--- config.mk ---
export PLATFORM = ihp-sg13g2
export DESIGN_NAME = mem_fu_pipe
export DESIGN_NICKNAME = d
export VERILOG_FILES = /design/src/rtl/mem_fu_pipe.sv
export SDC_FILE = /design/constraint.sdc
export NUM_CORES = 1
export LEC_CHECK = 0
export BUFFER_PORTS_ARGS = -buffer_cell sg13g2_buf_2
export CORE_UTILIZATION = 55
export CTS_CLUSTER_DIAMETER = 30
export DETAILED_ROUTE_END_ITERATION = 7
export PLACE_DENSITY = 0.78
export REMOVE_ABC_BUFFERS = 1
export SLEW_MARGIN = 20
export SYNTH_ARGS = -nofsm -noshare
export SYNTH_HDL_FRONTEND = slang
export SYNTH_SLANG_ARGS = --single-unit
--- constraint.sdc ---
create_clock -name clk -period 5.4 [get_ports clk]
set_clock_uncertainty 0.15 [all_clocks]
set_input_delay 0.81 -clock clk [delete_from_list [all_inputs] [get_ports clk]]
set_output_delay 0.81 -clock clk [all_outputs]
set_load 0.05 [all_outputs]
--- src/rtl/mem_fu_pipe.sv ---
// Load/store functional unit: issue FIFO feeding a single-outstanding data-memory
// request FSM with lane alignment, load extension and an RVFI-style writeback record.
module mem_fu_pipe #(
    parameter int unsigned DEPTH = 4,
    parameter int unsigned TAG_W = 6
) (
    input  logic             clk,
    input  logic             rst,
    input  logic             flush,
    input  logic             issue_valid,
    output logic             issue_ready,
    input  logic             issue_is_store,
    input  logic [2:0]       issue_funct3,
    input  logic [31:0]      issue_base,
    input  logic [31:0]      issue_imm,
    input  logic [31:0]      issue_wdata,
    input  logic [TAG_W-1:0] issue_tag,
    output logic [31:0]      dmem_addr,
    output logic [3:0]       dmem_rmask,
    output logic [3:0]       dmem_wmask,
    output logic [31:0]      dmem_wdata,
    input  logic [31:0]      dmem_rdata,
    input  logic             dmem_resp,
    output logic             wb_valid,
    input  logic             wb_ready,
    output logic [TAG_W-1:0] wb_tag,
    output logic [31:0]      wb_rdata,
    output logic             wb_misaligned,
    output logic [31:0]      wb_addr,
    output logic [3:0]       wb_rmask,
    output logic [3:0]       wb_wmask,
    output logic [31:0]      wb_wdata,
    output logic [31:0]      wb_mrdata
);

    localparam int unsigned PTR_W = (DEPTH > 1) ? $clog2(DEPTH) : 1;
    localparam int unsigned CNT_W = PTR_W + 1;

    typedef struct packed {
        logic             is_store;
        logic [2:0]       funct3;
        logic [31:0]      ea;
        logic [31:0]      wdata;
        logic [TAG_W-1:0] tag;
    } q_entry_t;

    typedef struct packed {
        logic             is_store;
        logic [2:0]       funct3;
        logic [1:0]       off;
        logic [31:0]      addr;
        logic [3:0]       mask;
        logic [31:0]      wdata;
        logic [TAG_W-1:0] tag;
    } req_t;

    typedef enum logic [1:0] {IDLE, REQ, WB, DRAIN} state_t;

    state_t state, state_next;

    q_entry_t         q_mem [DEPTH];
    q_entry_t         issue_entry;
    q_entry_t         head_e;
    logic [PTR_W-1:0] head, tail;
    logic [CNT_W-1:0] count;
    logic             push, pop, q_nonempty;

    req_t        req, head_req;
    logic        head_mis;
    logic        load_req, load_wb_mis, load_wb_resp;
    logic [31:0] lane, load_result;

    // Issue queue: circular FIFO, flush empties it and swallows a same-cycle issue
    assign issue_ready = (count < CNT_W'(DEPTH)) && !rst;
    assign push        = issue_valid && issue_ready && !flush;
    assign q_nonempty  = (count != '0);
    assign head_e      = q_mem[head];

    always_comb begin
        issue_entry          = '0;
        issue_entry.is_store = issue_is_store;
        issue_entry.funct3   = issue_funct3;
        issue_entry.ea       = issue_base + issue_imm;
        issue_entry.wdata    = issue_wdata;
        issue_entry.tag      = issue_tag;
    end

    always_ff @(posedge clk) begin
        if (push) q_mem[tail] <= issue_entry;
    end

    always_ff @(posedge clk) begin
        if (rst || flush) begin
            head  <= '0;
            tail  <= '0;
            count <= '0;
        end else begin
            if (push) tail <= tail + PTR_W'(1);
            if (pop)  head <= head + PTR_W'(1);
            count <= count + CNT_W'(push) - CNT_W'(pop);
        end
    end

    // Decode the queue head into an aligned request (masks, lane-placed store data)
    always_comb begin
        head_req          = '0;
        head_req.is_store = head_e.is_store;
        head_req.funct3   = head_e.funct3;
        head_req.off      = head_e.ea[1:0];
        head_req.addr     = {head_e.ea[31:2], 2'b00};
        head_req.tag      = head_e.tag;
        head_mis          = 1'b0;
        case (head_e.funct3[1:0])
            2'b00: begin
                head_req.mask  = 4'b0001 << head_e.ea[1:0];
                head_req.wdata = 32'(head_e.wdata[7:0]) << {head_e.ea[1:0], 3'b000};
            end
            2'b01: begin
                head_req.mask  = 4'b0011 << head_e.ea[1:0];
                head_req.wdata = 32'(head_e.wdata[15:0]) << {head_e.ea[1:0], 3'b000};
                head_mis       = head_e.ea[0];
            end
            default: begin
                head_req.mask  = 4'b1111;
                head_req.wdata = head_e.wdata;
                head_mis       = (head_e.ea[1:0] != 2'b00);
            end
        endcase
        if (!head_e.is_store) head_req.wdata = '0;
    end

    always_ff @(posedge clk) begin
        if (rst) state <= IDLE;
        else     state <= state_next;
    end

    always_comb begin
        state_next   = state;
        pop          = 1'b0;
        load_req     = 1'b0;
        load_wb_mis  = 1'b0;
        load_wb_resp = 1'b0;
        case (state)
            IDLE: begin
                if (!flush && q_nonempty) begin
                    pop = 1'b1;
                    if (head_mis) begin
                        load_wb_mis = 1'b1;
                        state_next  = WB;
                    end else begin
                        load_req   = 1'b1;
                        state_next = REQ;
                    end
                end
            end
            REQ: begin
                // A flush that coincides with the response needs no drain: the access is done
                if (flush) begin
                    state_next = dmem_resp ? IDLE : DRAIN;
                end else if (dmem_resp) begin
                    load_wb_resp = 1'b1;
                    state_next   = WB;
                end
            end
            WB: begin
                if (flush) begin
                    state_next = IDLE;
                end else if (wb_ready) begin
                    if (q_nonempty && !head_mis) begin
                        pop        = 1'b1;
                        load_req   = 1'b1;
                        state_next = REQ;
                    end else begin
                        state_next = IDLE;
                    end
                end
            end
            DRAIN: begin
                if (dmem_resp) state_next = IDLE;
            end
            default: state_next = IDLE;
        endcase
    end

    // Select and extend the addressed lane of the returned word
    always_comb begin
        lane = dmem_rdata >> {req.off, 3'b000};
        case (req.funct3)
            3'b000:  load_result = {{24{lane[7]}}, lane[7:0]};
            3'b001:  load_result = {{16{lane[15]}}, lane[15:0]};
            3'b100:  load_result = 32'(lane[7:0]);
            3'b101:  load_result = 32'(lane[15:0]);
            default: load_result = dmem_rdata;
        endcase
    end

    always_ff @(posedge clk) begin
        if (rst) begin
            req           <= '0;
            wb_tag        <= '0;
            wb_rdata      <= '0;
            wb_misaligned <= 1'b0;
            wb_addr       <= '0;
            wb_rmask      <= '0;
            wb_wmask      <= '0;
            wb_wdata      <= '0;
            wb_mrdata     <= '0;
        end else begin
            if (load_req) req <= head_req;
            if (load_wb_mis) begin
                wb_tag        <= head_e.tag;
                wb_rdata      <= '0;
                wb_misaligned <= 1'b1;
                wb_addr       <= head_req.addr;
                wb_rmask      <= '0;
                wb_wmask      <= '0;
                wb_wdata      <= '0;
                wb_mrdata     <= '0;
            end else if (load_wb_resp) begin
                wb_tag        <= req.tag;
                wb_rdata      <= req.is_store ? 32'd0 : load_result;
                wb_misaligned <= 1'b0;
                wb_addr       <= req.addr;
                wb_rmask      <= req.is_store ? 4'd0 : req.mask;
                wb_wmask      <= req.is_store ? req.mask : 4'd0;
                wb_wdata      <= req.wdata;
                wb_mrdata     <= req.is_store ? 32'd0 : dmem_rdata;
            end
        end
    end

    // Memory port is live only while a request is outstanding; reset kills it at once
    always_comb begin
        dmem_addr  = '0;
        dmem_rmask = '0;
        dmem_wmask = '0;
        dmem_wdata = '0;
        if (!rst && (state == REQ || state == DRAIN)) begin
            dmem_addr  = req.addr;
            dmem_rmask = req.is_store ? 4'd0 : req.mask;
            dmem_wmask = req.is_store ? req.mask : 4'd0;
            dmem_wdata = req.wdata;
        end
    end

    assign wb_valid = (state == WB) && !rst;

endmodule

; After elaboration in Yosys (flattened, before gate mapping)
; Memories as Yosys holds them, arrays and structs flattened. A register that Yosys moved wholly into a read port is not among the register bits.
; Cells that the tools add are included.
[op_classes]
add_sub_neg = 5
order_cmp = 1
n_eq_ne = 11
n_shift = 5
muxes = 46
reduce_logical = 20
[op_table]
columns = operator, n
row1 = 32-bit 2-to-1 mux, 7
row2 = 32-bit one-hot mux with 4 select lines, 1
row3 = 36-bit one-hot mux with 2 select lines, 1
row4 = 32-bit adder, 1
row5 = 16-bit by 5-bit left shift with 32-bit output, 1
row6 = 8-bit by 5-bit left shift with 32-bit output, 1
row7 = 32-bit by 5-bit >> shifter with 16-bit output, 1
row8 = 2-bit 2-to-1 mux, 10
row9 = 1-bit 2-to-1 mux, 17
row10 = 4-bit 2-to-1 mux, 4
row11 = 6-bit 2-to-1 mux, 2
row12 = 2-bit one-hot mux with 4 select lines, 1
row13 = 1-bit logical AND, 7
row14 = "3-bit equality test, second input constant", 2
row15 = "3-bit inequality test, second input constant", 2
row16 = 1-bit one-hot mux with 2 select lines, 3
row17 = "2-bit by 1-bit adder with 2-bit output, second input constant", 2
row18 = "2-bit by 1-bit equality test with 1-bit output, second input constant", 2
row19 = "2-bit equality test, second input constant", 2
row20 = 2-bit logical NOT, 2
row21 = "2-bit inequality test, second input constant", 2
row22 = 4-bit AND reduction, 1
row23 = 2-bit nonzero test, 2
row24 = "1-bit by 2-bit left shift with 4-bit output, first input constant", 1
row25 = 10 further kinds, 13
[word_totals]
regBits = 228
ramBits = 296
in_bits = 144
output_inout_bits = 217
elab_cells = 108
n_memories = 1
[mem_list]
columns = memory, words, width, read_ports, rd_clocked_by_memory_dff, write_ports, line
row1 = q_mem, 4, 74, 1, 1, 1, 61  ; q_entry_t q_mem [DEPTH];

; Longest topological paths before layout
[depth]
word_depth = 10
depth_mapped = 16
ltp_nobuf = 11

; Worst setup path before layout
; Ideal clock, no wire load.
[synth_timing]
kind = input to register
startpoint = input issue_base[4]
endpoint = memory q_mem[3][68] (netlist name)
setup_time_ns = 0.116
arrival_ns = 2.423
t_required_ns = 5.134
slack_ns = 2.711
stages = 15
n_path_buf = 4
path_cell_list = buf_8 -> and2_1 -> buf_4 -> a221oi_1 -> a21oi_1 -> and4_1 -> a221oi_1 -> buf_8 -> o21ai_1 -> nor4_1 -> nor3_2 -> and2_1 -> buf_2 -> nor4_2 -> or4_1
[synth_between]
elab_chain_cells = 1
[synth_lines]
columns = element, line
row1 = "start, declared", 14  ; input logic [31:0] issue_base,
row2 = 32-bit adder, 83  ; issue_entry.ea = issue_base + issue_imm;
row3 = "end, declared", 61
; No other way between the ends.

==> impl_results.md <==
* WL Metal3 at about 46000 um
* Yosys warns at 1
* CP top delay family: buffers and inverters
* Initial antenna violation count at 0
* Crit path kind: reg -> reg
* Flop2flop setup slack at 1.99 ns
* Setup-failing EPs final at 0
* CTS Buf Count at 184
* Antenna cells at 0
* Mapped Cells at between 2000 and 3000
* Sequential-to-total area share from yosys stat at 53.7%
* Clk root buf: buf_16
* Largest net degree at the start of global routing at 17
* Fin crit period at 3.41 ns
* Hold depth at 2
* N_taps at 0
* Metal4 wire length at just over 5000 um
* Die ar. at between 100000 and 150000 sq um
* P_sw at ~0.0024 W
* Clk pin slew, worst setup/hold paths at ~0.020 ns
* CP required at roughly 5.5 ns
* Endpoint type of the worst setup path: register
* Top_reg_cell synth: dfrbpq_1
* CTS max path bufs at 4
* Hold Path Class: reg -> reg
* Clk pwr share at 53.0%
* Hold Path Sink: q_mem[2][44]$_DFFE_PP_
* Std-Cell Rows at 77
* Count leader, synth: dfrbpq_1
* H-tree depth at 5
* CTS tree: done
* Final worst slack at approximately 2.0 ns
* Fin crit share at 63.2%
* Post-synth top cells: dfrbpq_1 (526), nand2_1 (438), a21oi_1 (284), buf_1 (232), o21ai_1 (214)
* Max_slew headroom at 72.8%
* Clock Sinks at between 500 and 600
* Syn Area/Cell at approximately 18 sq um
* Int Power at around 0.011 W
* WP data arrival at ~3.5 ns
* Top cell type by total area after synthesis: dfrbpq_1
* Post-Route WL at between 100000 and 150000 um
* Max-fanout violation count at 1
* Vias at roughly 23000
* DRT antenna net count at 0
* FF-to-FF End: wb_rdata[31]$_SDFFE_PP0P_
* Crit path launch type: register
* Total core area at between 80000 and 90000 sq um
* Status: finished with violations
* Port bufs at around 360
* Failing checks: fanout limit
* Number of library cell types mapped by synthesis at 36
* Fmax at between 0.2 and 0.3 GHz
* Power, Total at between 0.01 and 0.015 W
* Worst hold path startpoint: q_mem[2][44]$_DFFE_PP_
* Final GP Congestion at around 0.56
* CP max stage cell: nor3_1
* DRT Metal2 WL at ~59000 um
* Area growth from synthesis to layout at 33.9%
* Synth Register Bits at 526
* Seq pwr share at roughly two fifths
* DP HPWL at slightly above 80000 um
* Leakage power at 1910 nW
* Critical-path maximum fanout at 8
* Vias per inst at about 6.0
* Top-area cell type share of the netlist area at a little over half
* Crit-path cells: buf_1 > buf_1 > mux4_1 > a22oi_1 > nor3_1 > or2_1 > buf_1 > buf_1 > buf_1 > buf_1 > buf_1 > a21oi_1
* Area taken by multi-input logic gates at 19900 sq um
* Avg WL per Cell at roughly 29 um
* Cell Pwr Density at 211 nW/um^2
* Max cap viols at 0
* Chip Height at 330 um
* Crit path top cell by count: buf_1
* Vias in the first global route at 22900
* Fill cells at 3375
* Global Route Usage Sum at 12.9%
* FF/Latch Area at ~26000 sq um
* Setup bufs post-CTS at 0
* Final nets at about 3800
* Hold Vio Cnt, Final at 0
* Share of layout cells above drive strength 1 at 16.2%
* Worst reg-to-reg path cell count at 12
* Clock Latency Late Sink at about 0.4 ns
* WHS at about 0.13 ns
* Starting Density at a little under three fifths
* CP Buf/Inv Count at 7
* Hold_buf cts at 0
* Peak supply drop at roughly 0.0028 V
* Grt ovf at 0
* Cell area after synthesis at 48000 sq um
* DP Worst Slack at roughly 2.0 ns
* Post-cts sizing count at 0
* RSZ-0062 raised after global routing: false
* Max-slew violations at 0
* First-pass GRT wire length at ~170000 um
* Horiz. Die Dim at 330 um
* Worst-Margin Slew at about 0.7 ns
* Initial DRT Pass Iterations at 5
* DRC at 0
* Crit path largest cell delay at 0.38 ns
* Sw Ratio at between 15 and 20%
* Synth area leaders: dfrbpq_1 (54%), nand2_1 (6.6%), mux2_1 (6.4%)
* Detailed Route Iter0 Violations at about 1500
* Combinational Power Share at between 5 and 6%
* Ports at ~360
* Setup TNS at 0 ns
-- worst max-delay path by stage --
| stage | cells after the start | from | slack (ns) | to |
|---|---|---|---|---|
| floorplan | 5 | register | -1.61 | wb_mrdata[10]$_SDFFE_PP0P_ |
| global placement | 12 | issue_imm[1] | 2.04 | q_mem[3][68]$_DFFE_PP_ |
| detailed placement | 12 | issue_imm[1] | 2.00 | q_mem[3][69]$_DFFE_PP_ |
| CTS | 12 | register | 2.01 | wb_rdata[31]$_SDFFE_PP0P_ |
| global route | 12 | register | 1.73 | wb_rdata[31]$_SDFFE_PP0P_ |
| finish | 12 | register | 1.99 | wb_rdata[31]$_SDFFE_PP0P_ |
-- worst min-delay path: cells and delay by family, from the launching register on --
family,cells,cell delay (ns)
flops,1,0.17
simple gates,1,0.04
compound gates,1,0.04
-- routing by layer --
layer	global-route usage [%]	part of all wire (%)
Metal2	33.0	53
Metal4	0.628	4.6
Metal3	19.4	42
Metal5	0	0.090
-- power groups by stage --
stage	clock network, W	registers, W	logic, W
6_report	0.00719	0.00562	0.000745
3_5_place_dp	0	0.00565	0.000704
4_1_cts	0.00720	0.00562	0.000725
2_1_floorplan	0	0.00563	0.000470
3_3_place_gp	0	0.00564	0.000683
5_1_grt	0.00739	0.00563	0.000813
-- cells in the final DEF (no fill, tap or decap), types with 6 or more instances in the layout --
| master | netlist | final |
|---|---|---|
| inv_2 | 0 | 41 |
| a21o_1 | 25 | 25 |
| nand3_1 | 35 | 35 |
| buf_16 | 0 | 192 |
| nand3b_1 | 30 | 30 |
| and2_1 | 99 | 99 |
| a21oi_1 | 284 | 284 |
| nor3_1 | 42 | 42 |
| buf_2 | 31 | 356 |
| buf_8 | 6 | 8 |
| nor4_1 | 17 | 17 |
| nor2_1 | 155 | 155 |
| xnor2_1 | 48 | 48 |
| nor2b_1 | 17 | 17 |
| inv_4 | 0 | 6 |
| a22oi_1 | 75 | 75 |
| buf_1 | 232 | 256 |
| mux2_1 | 170 | 170 |
| a221oi_1 | 8 | 8 |
| inv_1 | 29 | 63 |
| dfrbpq_1 | 526 | 526 |
| or2_1 | 27 | 27 |
| mux4_1 | 74 | 74 |
| o21ai_1 | 214 | 214 |
| nand2b_1 | 7 | 7 |
| tiehi | 1 | 526 |
| xor2_1 | 19 | 19 |
| nand2_1 | 438 | 438 |
-- cell type report --
type                            instances  area share (%)
Inverter                               29           0.246
Tie cell                              530            5.99
Sequential cell                       526            40.1
Clock inverter                         81           0.853
Multi-Input combinational cell       1807            31.0
Timing Repair Buffer                  613            7.94
Clock buffer                          200            13.9
-- per-stage QoR --
stage,std cells,cell area (sq um),util [%]
CTS,3786,64200,74.9
finish,3786,64200,74.9
global route,3786,64200,74.9
floorplan,2892,49700,-
detailed placement,3505,54800,63.9
global placement,3505,54800,63.9
-- kinds of logic (layout without fill, tap and decap cells) --
| family | Yosys count | after routing | synth area share [%] |
|---|---|---|---|
| buffers and inverters | 300 | 923 | 4.78 |
| AO/OA/AOI/OAI | 606 | 606 | 12.0 |
| AND/OR/NAND/NOR | 890 | 890 | 15.1 |
| other | 2 | 530 | 0.0303 |
| multiplexers | 244 | 244 | 12.3 |
| XOR/XNOR | 67 | 67 | 2.03 |
| flip-flops | 526 | 526 | 53.7 |
-- sequential cells by signal, summed over array words and instances, names as in the netlist, 6 cells and up, named ones only --
| signal | flops |
|---|---|
| req | 78 |
| q_mem | 296 |
| wb_rdata | 32 |
| wb_mrdata | 32 |
| wb_wdata | 32 |
| wb_tag | 6 |
| wb_addr | 30 |
Note: power is estimated with default switching activity, not from simulation.
